`src/rtl/booth_mul_seq_pkg.sv`:
```
// -----------------------------------------------------------------------------
// booth_mul_seq_pkg
//   Shared definitions for the sequential radix-4 Booth multiplier and its
//   digit recoder. The recoder is also intended for a future pipelined
//   multiplier, so the select encoding lives here rather than in either user.
//
//   Contents:
//     state_t      - controller state encoding (IDLE / RUN / DONE)
//     booth_sel_t  - symbolic Booth digit selection (ZERO, POS1, POS2, NEG1, NEG2)
//     booth_ctl_t  - decoded select bundle {neg, two, zero} driving the adder
//     sel_to_ctl() - maps a symbolic selection onto the control bundle
//     booth_iter() - number of Booth digits retired for a given operand width
// -----------------------------------------------------------------------------
package booth_mul_seq_pkg;

    // Controller states. The encoding is visible on the debug state output.
    typedef enum logic [1:0] {
        ST_IDLE = 2'd0,
        ST_RUN  = 2'd1,
        ST_DONE = 2'd2
    } state_t;

    // Symbolic selection for one radix-4 Booth digit.
    typedef enum logic [2:0] {
        SEL_ZERO = 3'd0,
        SEL_POS1 = 3'd1,
        SEL_POS2 = 3'd2,
        SEL_NEG1 = 3'd3,
        SEL_NEG2 = 3'd4
    } booth_sel_t;

    // Control bundle consumed by the adder:
    //   zero - addend is 0 (neg is forced low so no stray carry-in)
    //   two  - addend is 2*Mx instead of Mx
    //   neg  - addend is subtracted (invert plus carry-in)
    typedef struct packed {
        logic neg;
        logic two;
        logic zero;
    } booth_ctl_t;

    function automatic booth_ctl_t sel_to_ctl(input booth_sel_t sel);
        booth_ctl_t ctl;
        ctl = '{neg: 1'b0, two: 1'b0, zero: 1'b1};
        case (sel)
            SEL_POS1: ctl = '{neg: 1'b0, two: 1'b0, zero: 1'b0};
            SEL_POS2: ctl = '{neg: 1'b0, two: 1'b1, zero: 1'b0};
            SEL_NEG1: ctl = '{neg: 1'b1, two: 1'b0, zero: 1'b0};
            SEL_NEG2: ctl = '{neg: 1'b1, two: 1'b1, zero: 1'b0};
            default:  ctl = '{neg: 1'b0, two: 1'b0, zero: 1'b1};
        endcase
        return ctl;
    endfunction

    // One extra digit beyond WIDTH/2 so that zero-extended (unsigned)
    // operands whose MSB is set are still multiplied correctly.
    function automatic int booth_iter(input int width);
        return width / 2 + 1;
    endfunction

endpackage

```
`src/rtl/booth_mul_seq_recode.sv`:
```
// -----------------------------------------------------------------------------
// booth_r4_recode
//   Purely combinational radix-4 Booth recoder. Takes the 3-bit overlapping
//   window {q[1], q[0], q_m1} and produces the adder control bundle.
//
//   Ports:
//     i_digit  in   3   Booth window {q[1], q[0], q_m1}
//     o_ctl    out  3   {neg, two, zero} select for the partial-product adder
// -----------------------------------------------------------------------------
module booth_r4_recode
    import booth_mul_seq_pkg::*;
(
    input  logic [2:0] i_digit,
    output booth_ctl_t o_ctl
);

    booth_sel_t w_sel;

    always_comb begin
        w_sel = SEL_ZERO;
        case (i_digit)
            3'b000:  w_sel = SEL_ZERO;
            3'b001:  w_sel = SEL_POS1;
            3'b010:  w_sel = SEL_POS1;
            3'b011:  w_sel = SEL_POS2;
            3'b100:  w_sel = SEL_NEG2;
            3'b101:  w_sel = SEL_NEG1;
            3'b110:  w_sel = SEL_NEG1;
            3'b111:  w_sel = SEL_ZERO;
            default: w_sel = SEL_ZERO;
        endcase
    end

    assign o_ctl = sel_to_ctl(w_sel);

endmodule

```
`src/rtl/booth_mul_seq.sv`:
```
// -----------------------------------------------------------------------------
// booth_mul_seq
//   Sequential radix-4 Booth multiplier, WIDTH x WIDTH -> 2*WIDTH, signed or
//   unsigned per operation. One Booth digit (two multiplier bits) is retired
//   per clock through a single WIDTH+2-bit adder.
//
//   Handshake: start is only looked at in IDLE. The cycle in which start is
//   high at a rising edge while IDLE is the accept; operands and is_signed are
//   captured then and ignored afterwards. done is a single-cycle pulse in which
//   product/hi/lo are valid; they then hold until the next accept or clr.
//   start during RUN or DONE is dropped, not queued.
//
//   Ports:
//     clk           in   1         rising-edge clock
//     clr           in   1         synchronous active-high reset
//     start         in   1         operation request (IDLE only)
//     is_signed     in   1         1 = two's-complement operands
//     multiplicand  in   WIDTH     operand M
//     multiplier    in   WIDTH     operand Q
//     busy          out  1         high while in RUN
//     done          out  1         one-cycle completion pulse
//     product       out  2*WIDTH   result
//     hi            out  WIDTH     upper half of product
//     lo            out  WIDTH     lower half of product
//     dbg_state     out  2         current controller state
// -----------------------------------------------------------------------------
module booth_mul_seq
    import booth_mul_seq_pkg::*;
#(
    parameter int WIDTH = 32
)
(
    input  logic                 clk,
    input  logic                 clr,
    input  logic                 start,
    input  logic                 is_signed,
    input  logic [WIDTH-1:0]     multiplicand,
    input  logic [WIDTH-1:0]     multiplier,
    output logic                 busy,
    output logic                 done,
    output logic [2*WIDTH-1:0]   product,
    output logic [WIDTH-1:0]     hi,
    output logic [WIDTH-1:0]     lo,
    output logic [1:0]           dbg_state
);

    localparam int XW    = WIDTH + 2;
    localparam int ITER  = booth_iter(WIDTH);
    localparam int CNT_W = $clog2(ITER + 1);
    localparam logic [CNT_W-1:0] LAST_ITER = CNT_W'(ITER - 1);

    // ------------------------------------------------------------------
    // Registers
    // ------------------------------------------------------------------
    state_t               r_state;
    logic [XW-1:0]        r_mx;
    logic [XW-1:0]        r_acc;
    logic [XW-1:0]        r_q;
    logic                 r_q_m1;
    logic [CNT_W-1:0]     r_iter;
    logic [2*WIDTH-1:0]   r_product;

    // ------------------------------------------------------------------
    // Combinational signals
    // ------------------------------------------------------------------
    state_t               w_state_nxt;
    logic                 w_accept;
    logic                 w_last;
    booth_ctl_t           w_ctl;
    logic [XW-1:0]        w_addend;
    logic [XW-1:0]        w_opnd;
    logic [XW-1:0]        w_sum;
    logic [XW-1:0]        w_acc_nxt;
    logic [XW-1:0]        w_q_nxt;
    logic                 w_q_m1_nxt;
    logic [XW-1:0]        w_mx_ext;
    logic [XW-1:0]        w_qx_ext;

    assign w_accept = (r_state == ST_IDLE) && start;
    assign w_last   = (r_state == ST_RUN) && (r_iter == LAST_ITER);

    // Operand extension to WIDTH+2 bits. The two guard bits let 2*Mx be
    // formed by a plain left shift and keep the running sum's sign in the MSB.
    assign w_mx_ext = {{2{is_signed & multiplicand[WIDTH-1]}}, multiplicand};
    assign w_qx_ext = {{2{is_signed & multiplier[WIDTH-1]}},   multiplier};

    // ------------------------------------------------------------------
    // FSM: state register
    // ------------------------------------------------------------------
    always_ff @(posedge clk) begin
        if (clr) begin
            r_state <= ST_IDLE;
        end else begin
            r_state <= w_state_nxt;
        end
    end

    // ------------------------------------------------------------------
    // FSM: next-state logic
    // ------------------------------------------------------------------
    always_comb begin
        w_state_nxt = r_state;
        case (r_state)
            ST_IDLE: if (start)  w_state_nxt = ST_RUN;
            ST_RUN:  if (w_last) w_state_nxt = ST_DONE;
            ST_DONE: w_state_nxt = ST_IDLE;
            default: w_state_nxt = ST_IDLE;
        endcase
    end

    // ------------------------------------------------------------------
    // FSM: outputs
    // ------------------------------------------------------------------
    always_comb begin
        busy = 1'b0;
        done = 1'b0;
        case (r_state)
            ST_RUN:  busy = 1'b1;
            ST_DONE: done = 1'b1;
            default: begin
                busy = 1'b0;
                done = 1'b0;
            end
        endcase
    end

    // ------------------------------------------------------------------
    // Datapath: recode, add, shift
    // ------------------------------------------------------------------
    booth_r4_recode u_recode (
        .i_digit ({r_q[1], r_q[0], r_q_m1}),
        .o_ctl   (w_ctl)
    );

    always_comb begin
        w_addend = '0;
        if (!w_ctl.zero) begin
            w_addend = w_ctl.two ? {r_mx[XW-2:0], 1'b0} : r_mx;
        end
    end

    // Subtraction as invert plus carry-in keeps a single adder.
    assign w_opnd = w_addend ^ {XW{w_ctl.neg}};
    assign w_sum  = r_acc + w_opnd + {{(XW-1){1'b0}}, w_ctl.neg};

    // Arithmetic shift right by 2 of {sum, q, q_m1}.
    assign w_acc_nxt  = {{2{w_sum[XW-1]}}, w_sum[XW-1:2]};
    assign w_q_nxt    = {w_sum[1:0], r_q[XW-1:2]};
    assign w_q_m1_nxt = r_q[1];

    always_ff @(posedge clk) begin
        if (clr) begin
            r_mx   <= '0;
            r_acc  <= '0;
            r_q    <= '0;
            r_q_m1 <= 1'b0;
            r_iter <= '0;
        end else if (w_accept) begin
            r_mx   <= w_mx_ext;
            r_acc  <= '0;
            r_q    <= w_qx_ext;
            r_q_m1 <= 1'b0;
            r_iter <= '0;
        end else if (r_state == ST_RUN) begin
            r_acc  <= w_acc_nxt;
            r_q    <= w_q_nxt;
            r_q_m1 <= w_q_m1_nxt;
            r_iter <= r_iter + 1'b1;
        end
    end

    // ------------------------------------------------------------------
    // Result register. Loaded from the final shifted values on the edge
    // that leaves RUN, so it is valid during the done cycle and never
    // changes mid-operation.
    // ------------------------------------------------------------------
    always_ff @(posedge clk) begin
        if (clr) begin
            r_product <= '0;
        end else if (w_last) begin
            r_product <= {w_acc_nxt[WIDTH-3:0], w_q_nxt};
        end
    end

    assign product   = r_product;
    assign hi        = r_product[2*WIDTH-1:WIDTH];
    assign lo        = r_product[WIDTH-1:0];
    assign dbg_state = r_state;

endmodule

```
`config.mk`:
```
export PLATFORM = asap7
export DESIGN_NAME = booth_mul_seq
export DESIGN_NICKNAME = d
export VERILOG_FILES = /design/src/rtl/booth_mul_seq_pkg.sv /design/src/rtl/booth_mul_seq_recode.sv /design/src/rtl/booth_mul_seq.sv
export SDC_FILE = /design/constraint.sdc
export NUM_CORES = 1
export LEC_CHECK = 0
export ABC_AREA = 1
export BUFFER_PORTS_ARGS = -buffer_cell BUFx2_ASAP7_75t_R
export CORE_MARGIN = 1
export CORE_UTILIZATION = 40
export CORNER = WC
export DETAILED_ROUTE_END_ITERATION = 16
export PLACE_DENSITY_LB_ADDON = 0.1
export SLEW_MARGIN = 5
export SYNTH_ARGS = -nofsm -noshare
export SYNTH_HDL_FRONTEND = slang
export SYNTH_HIERARCHICAL = 1
export SYNTH_MINIMUM_KEEP_SIZE = 0
export SYNTH_SLANG_ARGS = --single-unit
export TNS_END_PERCENT = 30
```
`constraint.sdc`:
```
# times in ps, capacitances in fF
create_clock -name clk -period 855 [get_ports clk]
set_clock_uncertainty 5 [all_clocks]
set_input_delay 256.5 -clock clk [delete_from_list [all_inputs] [get_ports clk]]
set_output_delay 256.5 -clock clk [all_outputs]
set_load 3 [all_outputs]
```
==> results of run 1 <==
==> kinds of logic after synthesis <==
| kind of cell | Yosys count |
|---|---|
| compound gates | 560 |
| buf+inv | 410 |
| simple gates | 401 |
| flops | 171 |
| xor+xnor | 39 |
| fa+ha+maj | 2 |
==> layer usage <==
layer | global-route usage, % | vias to the layer above | part of all wire (%)
M4 | 3.617 | 98 | 9.1
M6 | 0 | 0 | 0
M2 | 23.18 | 6981 | 43
M7 | 0 | - | 0
M1 | - | 5226 | -
M3 | 17.30 | 538 | 45
M5 | 2.275 | 2 | 2.4
==> flip-flops by register name (all words and copies together) (netlist names) <==
register / flops
r_q_m1: 1
r_q: 34
r_acc: 32
dbg_state: 2
product: 64
r_mx: 33
r_iter: 5
==> area by class of cell <==
class                      count  area [sq um]  area share (%)
inverter                     245         11.18           5.634
multi-input combinational   1002         107.7           54.25
tap                          156         4.549           2.292
clock buffer                  24         7.130           3.592
timing repair buffer         223         16.78           8.454
sequential                   171         49.86           25.12
clock inverter                 7         1.312          0.6610
==> metrics by stage <==
step	instance area, sq um	hold slack [ps]
6_report	198.5	75.14
5_1_grt	198.5	80.20
4_1_cts	198.5	75.46
3_5_place_dp	190.1	75.07
3_3_place_gp	190.1	75.77
2_1_floorplan	182.3	70.57
==> how the worst max path moves through the flow <==
stage                   to
2_1_floorplan    r_acc[30]
4_1_cts          r_acc[30]
3_3_place_gp     r_acc[30]
3_5_place_dp     r_acc[30]
5_1_grt        product[54]
6_report         r_acc[30]
==> power by group <==
group	internal (mW)	switching, mW	leakage (nW)
Sequential	0.198	0.00724	450
Combinational	0.0522	0.0843	2010
Clock	0.144	0.0854	167
==> placed cells by master (no fill, tap or decap), drive strengths merged, types with 33 or more instances in the layout <==
cell type	Yosys	layout
NAND2	159	159
AND2	64	64
BUF	165	247
AO21	118	118
DFFHQN	171	171
NAND3	46	46
OAI21	68	68
OA21	111	111
AOI21	209	209
INV	245	249
AO32	33	33
NOR2	97	97
==> critical path: cells and delay by family, from the launching register on <==
family | cells | cell delay [ps]
buffers and inverters | 6 | 191
flip-flops | 1 | 83
adder cells (fa/ha/maj) | 1 | 46
AND/OR/NAND/NOR | 8 | 280
AO/OA/AOI/OAI | 6 | 169
==> results_dict.tcl, run 1 <==
set metrics [dict create \
    period_minus_slack_ps 806.9 \
    die-area_sq_um 545.2 \
    htree_levels 4 \
    route.m4.wl_microns 383 \
    worstSetupPathType "reg2reg" \
    via_per_inst 7.027 \
    clk_pin_slew_ps 20 \
    drt-total-wl_mm 4.190 \
    wl_m3_mm 1.884 \
    cp-startpoint "r_q_m1" \
    min_path_cells 1 \
    cellPowerDensity_nw_per_um2 2895 \
    yosysSeqAreaShare_pct 27.35 \
    fmax_mhz 1239 \
    hold_path_end "product[32]" \
    gp_routability_congestion 0.5603 \
    netlist_instances 1583 \
    slowest_delay_ps 83 \
    worst_ep_arrival_time_ps 894 \
    cts-root-buf "BUFx8" \
    synth_top_area_share_pct 27.35 \
    grt_pass1_vias 11845 \
    finalMaxSlewViolations 0 \
    synth_xor_area_share_pct 3.446 \
    grt_overflow_total 0 \
    syn-cell-area_sq_um 182.3 \
    first_iter_violations 208 \
    r2r_cells 21 \
    fp-row-count 78 \
    synth_commonest_cells "INVx1, AOI21x1, DFFHQNx1, BUFx2, NAND2x1" \
    reg2reg_to "r_acc[30]" \
    crit_fanout 29 \
    relSlewSlack_pct 28.08 \
    grt_pass1_wl_mm 6.460 \
    cts_tree "built" \
    cts_buffers 17 \
    fin_tns_setup_ps 0 \
    crit_chain "INVx1 -> INVx1 -> AOI21x1 -> NOR2x1 -> BUFx6f -> NOR2x1 -> NAND2x1 -> NOR2x1 -> NOR2x1 -> INVx1 -> FAx1 -> OAI21x1 -> OAI21x1 -> INVx1 -> OR2x2 -> AOI21x1 -> INVx2 -> NAND2x2 -> AND2x2 -> OAI21x1 -> AOI21x1" \
    endpoint_kind "flop" \
    worst-slew-pin-transition_ps 230.2 \
    grt_max_degree 56 \
    synth_seq_cells 171 \
    clk_latency_ps 119 \
    setup_viol 0 \
    syn_nets 1652 \
    synth-compound-area-share_pct 33.06 \
    fin_util_pct 44.30 \
    avgSynthCellArea_sq_um 0.1152 \
    synthArstFlopShare_pct 0 \
    avgRoutedWirePerCell_microns 2.292 \
    synth_flop_cell "DFFHQNx1" \
    min_from "product[32]" \
    synthAdderAreaFrac_pct 0.1839 \
    first_pass_iters 4 \
    pre_cts_ws_ps 48.66 \
    fill_cells 2395 \
    fin_total_pwr_mw 0.5746 \
    cts.sinks 171 \
    fp.dieW_microns 23.35 \
    hold_class "reg2reg" \
    stdcell_count 1828 \
    nets 1729 \
    holdBufCountCts 0 \
    critPathLaunchType "flop" \
    grt_setup_unrepaired "false" \
    drt-m2-wl_mm 1.821 \
    r2r_slack_ps 48 \
    synth-warning-count 33 \
    io_buffers 199 \
    dpl.cell_count 1797 \
    ant_nets 0 \
    grt_usage_pct 9.449 \
    dp_hpwl_mm 3.278 \
    num_antenna_cells 0 \
    crit_slowest_cell "DFFHQNx1" \
    post-cts-setup-buffers 0 \
    p_leak_nw 2632 \
    synth-simple-area-share_pct 22.37 \
    yosysMostFrequentCell "INVx1" \
    initial_core_util_pct 40.69 \
    die_h_microns 23.35 \
    status "completed" \
    vias 12845 \
    drive_gt1_share_pct 32.60 \
    ys_top_cells_by_area "DFFHQNx1, AOI21x1, NAND2x1, OA21x2, BUFx2" \
    crit_required_ps 942 \
    cts_max_path_buffers 2 \
    io_pins 200 \
    vdd_drop_max_v 0.001518 \
    areaGrowthSynthToFinish_pct 8.868 \
    synthDistinctLibCells 39 \
    r2r-start "r_q_m1" \
    synth_comb_area_leader "compound AO/OA/AOI/OAI gates" \
    drc 0 \
    hold_viol_final 0 \
    synth_top_area_cell "DFFHQNx1" \
    min_period_over_period_pct 94.37 \
    cts.repair.resized 0 \
    layout_setup_ws_ps 48.10 \
    timing.max_cap.violations 0 \
    core-area_sq_um 448.1 \
]
No activity file was read; power rests on OpenSTA's default activity.
==> inputs of run 2 (changes only) <==
--- a/config.mk
+++ b/config.mk
@@ -15,7 +15,5 @@
 export SLEW_MARGIN = 5
 export SYNTH_ARGS = -nofsm -noshare
 export SYNTH_HDL_FRONTEND = slang
-export SYNTH_HIERARCHICAL = 1
-export SYNTH_MINIMUM_KEEP_SIZE = 0
 export SYNTH_SLANG_ARGS = --single-unit
 export TNS_END_PERCENT = 30
==> run 2 against run 1 <==
Sequential share of layout area fell by 0.30 points. Via count is 3.8% higher. Worst setup slack worse by 9.2 ps. Largest cell class unchanged.
==> results_dict.tcl, run 2 <==
set metrics [dict create \
    synth_top_area_share_pct 26.89 \
    synth_flop_cell "DFFHQNx1" \
    initial_core_util_pct 40.45 \
    cp_top_family "compound AO/OA/AOI/OAI gates" \
    min_period_over_period_pct 95.45 \
    dpl.cell_count 1856 \
    crit_slowest_cell "DFFHQNx1" \
    crit_chain "AOI21x1 -> INVx2 -> NAND2x2 -> BUFx5 -> NAND2x1 -> AOI21x1 -> OAI21x1 -> NAND2x1 -> NAND2x1 -> INVx1 -> AOI21x1 -> AOI21x1 -> OAI21x1 -> NAND2x1 -> AOI21x1 -> XOR2x1 -> AOI21x1" \
    r2r-start "r_q[0]" \
    synth-warning-count 1 \
    cellPowerDensity_nw_per_um2 3026 \
    cts_max_path_buffers 2 \
    die-area_sq_um 553.6 \
    synth_seq_cells 171 \
    grt_setup_unrepaired "false" \
    fp-row-count 79 \
    grt_max_degree 66 \
    dp_hpwl_mm 3.355 \
    relSlewSlack_pct 19.39 \
    ant_nets 0 \
    grt_overflow_total 0 \
    power.share.clock_pct 34.1 \
    combPwrFrac_pct 31.4 \
    fmax_mhz 1225 \
    avgSynthCellArea_sq_um 0.1138 \
    synthDistinctLibCells 37 \
    min_from "product[33]" \
    fp.dieW_microns 23.53 \
    via_per_inst 7.068 \
    nets 1786 \
    cts_buffers 17 \
    grt_usage_pct 9.709 \
    crit_required_ps 940 \
    vias 13330 \
    timing.max_cap.violations 0 \
    netlist_instances 1630 \
    yosysMostFrequentCell "INVx1" \
    clk_latency_ps 120 \
    post-cts-setup-buffers 0 \
    die_h_microns 23.53 \
    num_antenna_cells 0 \
    vdd_drop_max_v 0.001960 \
    internal_power_mw 0.4013 \
    hold_class "reg2reg" \
    path_common_cell "AOI21x1" \
    seqPwrFrac_pct 34.5 \
    finalMaxSlewViolations 0 \
    drive_gt1_share_pct 36.57 \
    io_buffers 199 \
    critical_path_buf_inv_count 3 \
    layout_commonest_cell "INVx1" \
    largest_reg_flops 64 \
    wl_m3_mm 1.999 \
    ys_top_cells_by_area "DFFHQNx1, OA21x2, AOI21x1, OAI21x1, NOR2x1" \
    layout_common_cells "INVx1, BUFx2, OA21x2" \
    stdcell_count 1886 \
    cts.sinks 171 \
    crit_fanout 19 \
    yosysSeqAreaShare_pct 26.89 \
    p_leak_nw 2671 \
    fin_tns_setup_ps 0 \
    cts_tree "built" \
    status "completed" \
    grt_pass1_wl_mm 6.784 \
    holdBufCountCts 0 \
    clk_pin_slew_ps 20 \
    cts.repair.resized 0 \
    syn-cell-area_sq_um 185.4 \
    slowest_delay_ps 134 \
    htree_levels 4 \
    critPathLaunchType "flop" \
    r2r_slack_ps 39 \
    worstSetupPathType "reg2reg" \
    route.m4.wl_microns 351 \
    first_iter_violations 146 \
    worst-slew-pin-transition_ps 257.9 \
    core-area_sq_um 458.4 \
    setup_viol 0 \
    period_minus_slack_ps 816.1 \
    avgRoutedWirePerCell_microns 2.327 \
    cts-root-buf "BUFx8" \
    io_pins 200 \
    gp_routability_congestion 0.5706 \
    p_switching_mw 0.2040 \
    endpoint_kind "flop" \
    synth_top_area_cell "DFFHQNx1" \
    drc 0 \
    grt_pass1_vias 12529 \
    synthArstFlopShare_pct 0 \
    cp-startpoint "r_q[0]" \
    hold_viol_final 0 \
    drt-total-wl_mm 4.388 \
    drt-m2-wl_mm 1.936 \
    first_pass_iters 3 \
    synth_commonest_cells "INVx1, OA21x2, DFFHQNx1, AOI21x1, OAI21x1" \
    areaGrowthSynthToFinish_pct 8.359 \
    syn_nets 1699 \
    switching_share_pct 33.55 \
    worst_ep_arrival_time_ps 901 \
]
==> run 2: cell count changes after synthesis, moves of 31 or more <==
| cell | before | now |
|---|---|---|
| AO21x1 | 118 | 86 |
| AO32x1 | 33 | 1 |
| AOI21x1 | 209 | 164 |
| NAND3x1 | 45 | 4 |
| NOR2x1 | 86 | 139 |
| OA21x2 | 111 | 212 |
| OA22x2 | 0 | 31 |
| OAI21x1 | 68 | 148 |
==> run 2: area by class of cell <==
type / instances / area, sq um
fillers: 2502 / 257.5
multi-input cells: 1045 / 111.2
flip-flops and latches: 171 / 49.86
repair buffers: 227 / 16.91
inverters: 255 / 11.36
clock buffers: 23 / 6.284
well taps: 158 / 4.607
clock inverters: 7 / 0.6707
==> run 2: path summary, 6_finish.rpt <==
kind / endpoint / depth (start not counted)
hold / removal: product[33] / 1
setup reg to reg: r_acc[29] / 17
setup / recovery: r_acc[29] / 17
hold reg to reg: product[33] / 1
==> run 2: kinds of logic after synthesis <==
| group | after synthesis | share of synthesized area (%) |
|---|---|---|
| buffers and inverters | 414 | 13.12 |
| AND/OR/NAND/NOR | 355 | 18.16 |
| XOR/XNOR | 34 | 2.957 |
| flip-flops | 171 | 26.89 |
| adder cells (fa/ha/maj) | 2 | 0.1809 |
| AO/OA/AOI/OAI | 654 | 38.68 |
==> run 2: per-stage QoR <==
step           worst slack (ps)  power (mW)  util, %  instance area, sq um  hold slack [ps]
2_1_floorplan             129.3      0.3874        -                 185.4            70.56
3_3_place_gp              46.84      0.4062    42.31                 194.0            72.89
3_5_place_dp              42.16      0.4073    42.31                 194.0            73.51
4_1_cts                   32.42      0.6127    43.83                 200.9            75.22
5_1_grt                   2.415      0.6298    43.83                 200.9            78.11
6_report                  38.94      0.6080    43.83                 200.9            74.59
==> run 2: power by group through the flow <==
stage / logic, mW / registers [mW] / clock network (mW)
floorplan: 0.175 / 0.213 / 0
global placement: 0.191 / 0.215 / 0
detailed placement: 0.192 / 0.215 / 0
CTS: 0.192 / 0.210 / 0.211
global route: 0.202 / 0.210 / 0.217
finish: 0.191 / 0.210 / 0.207
==> run 2: metal layers <==
metal | vias to the layer above | part of all wire, % | track usage [%]
M3 | 514 | 46 | 18.09
M2 | 7339 | 44 | 23.29
M5 | 0 | 2.3 | 2.299
M1 | 5373 | - | -
M6 | 0 | 0 | 0
M7 | - | 0 | 0
M4 | 104 | 8.0 | 3.956
==> run 2: worst reg2reg max path, delay by kind of cell, from the launching register on <==
family	cells	stage delay (ps)
AO/OA/AOI/OAI	8	260
XOR/XNOR	1	48
buffers and inverters	3	142
flip-flops	1	134
AND/OR/NAND/NOR	5	200
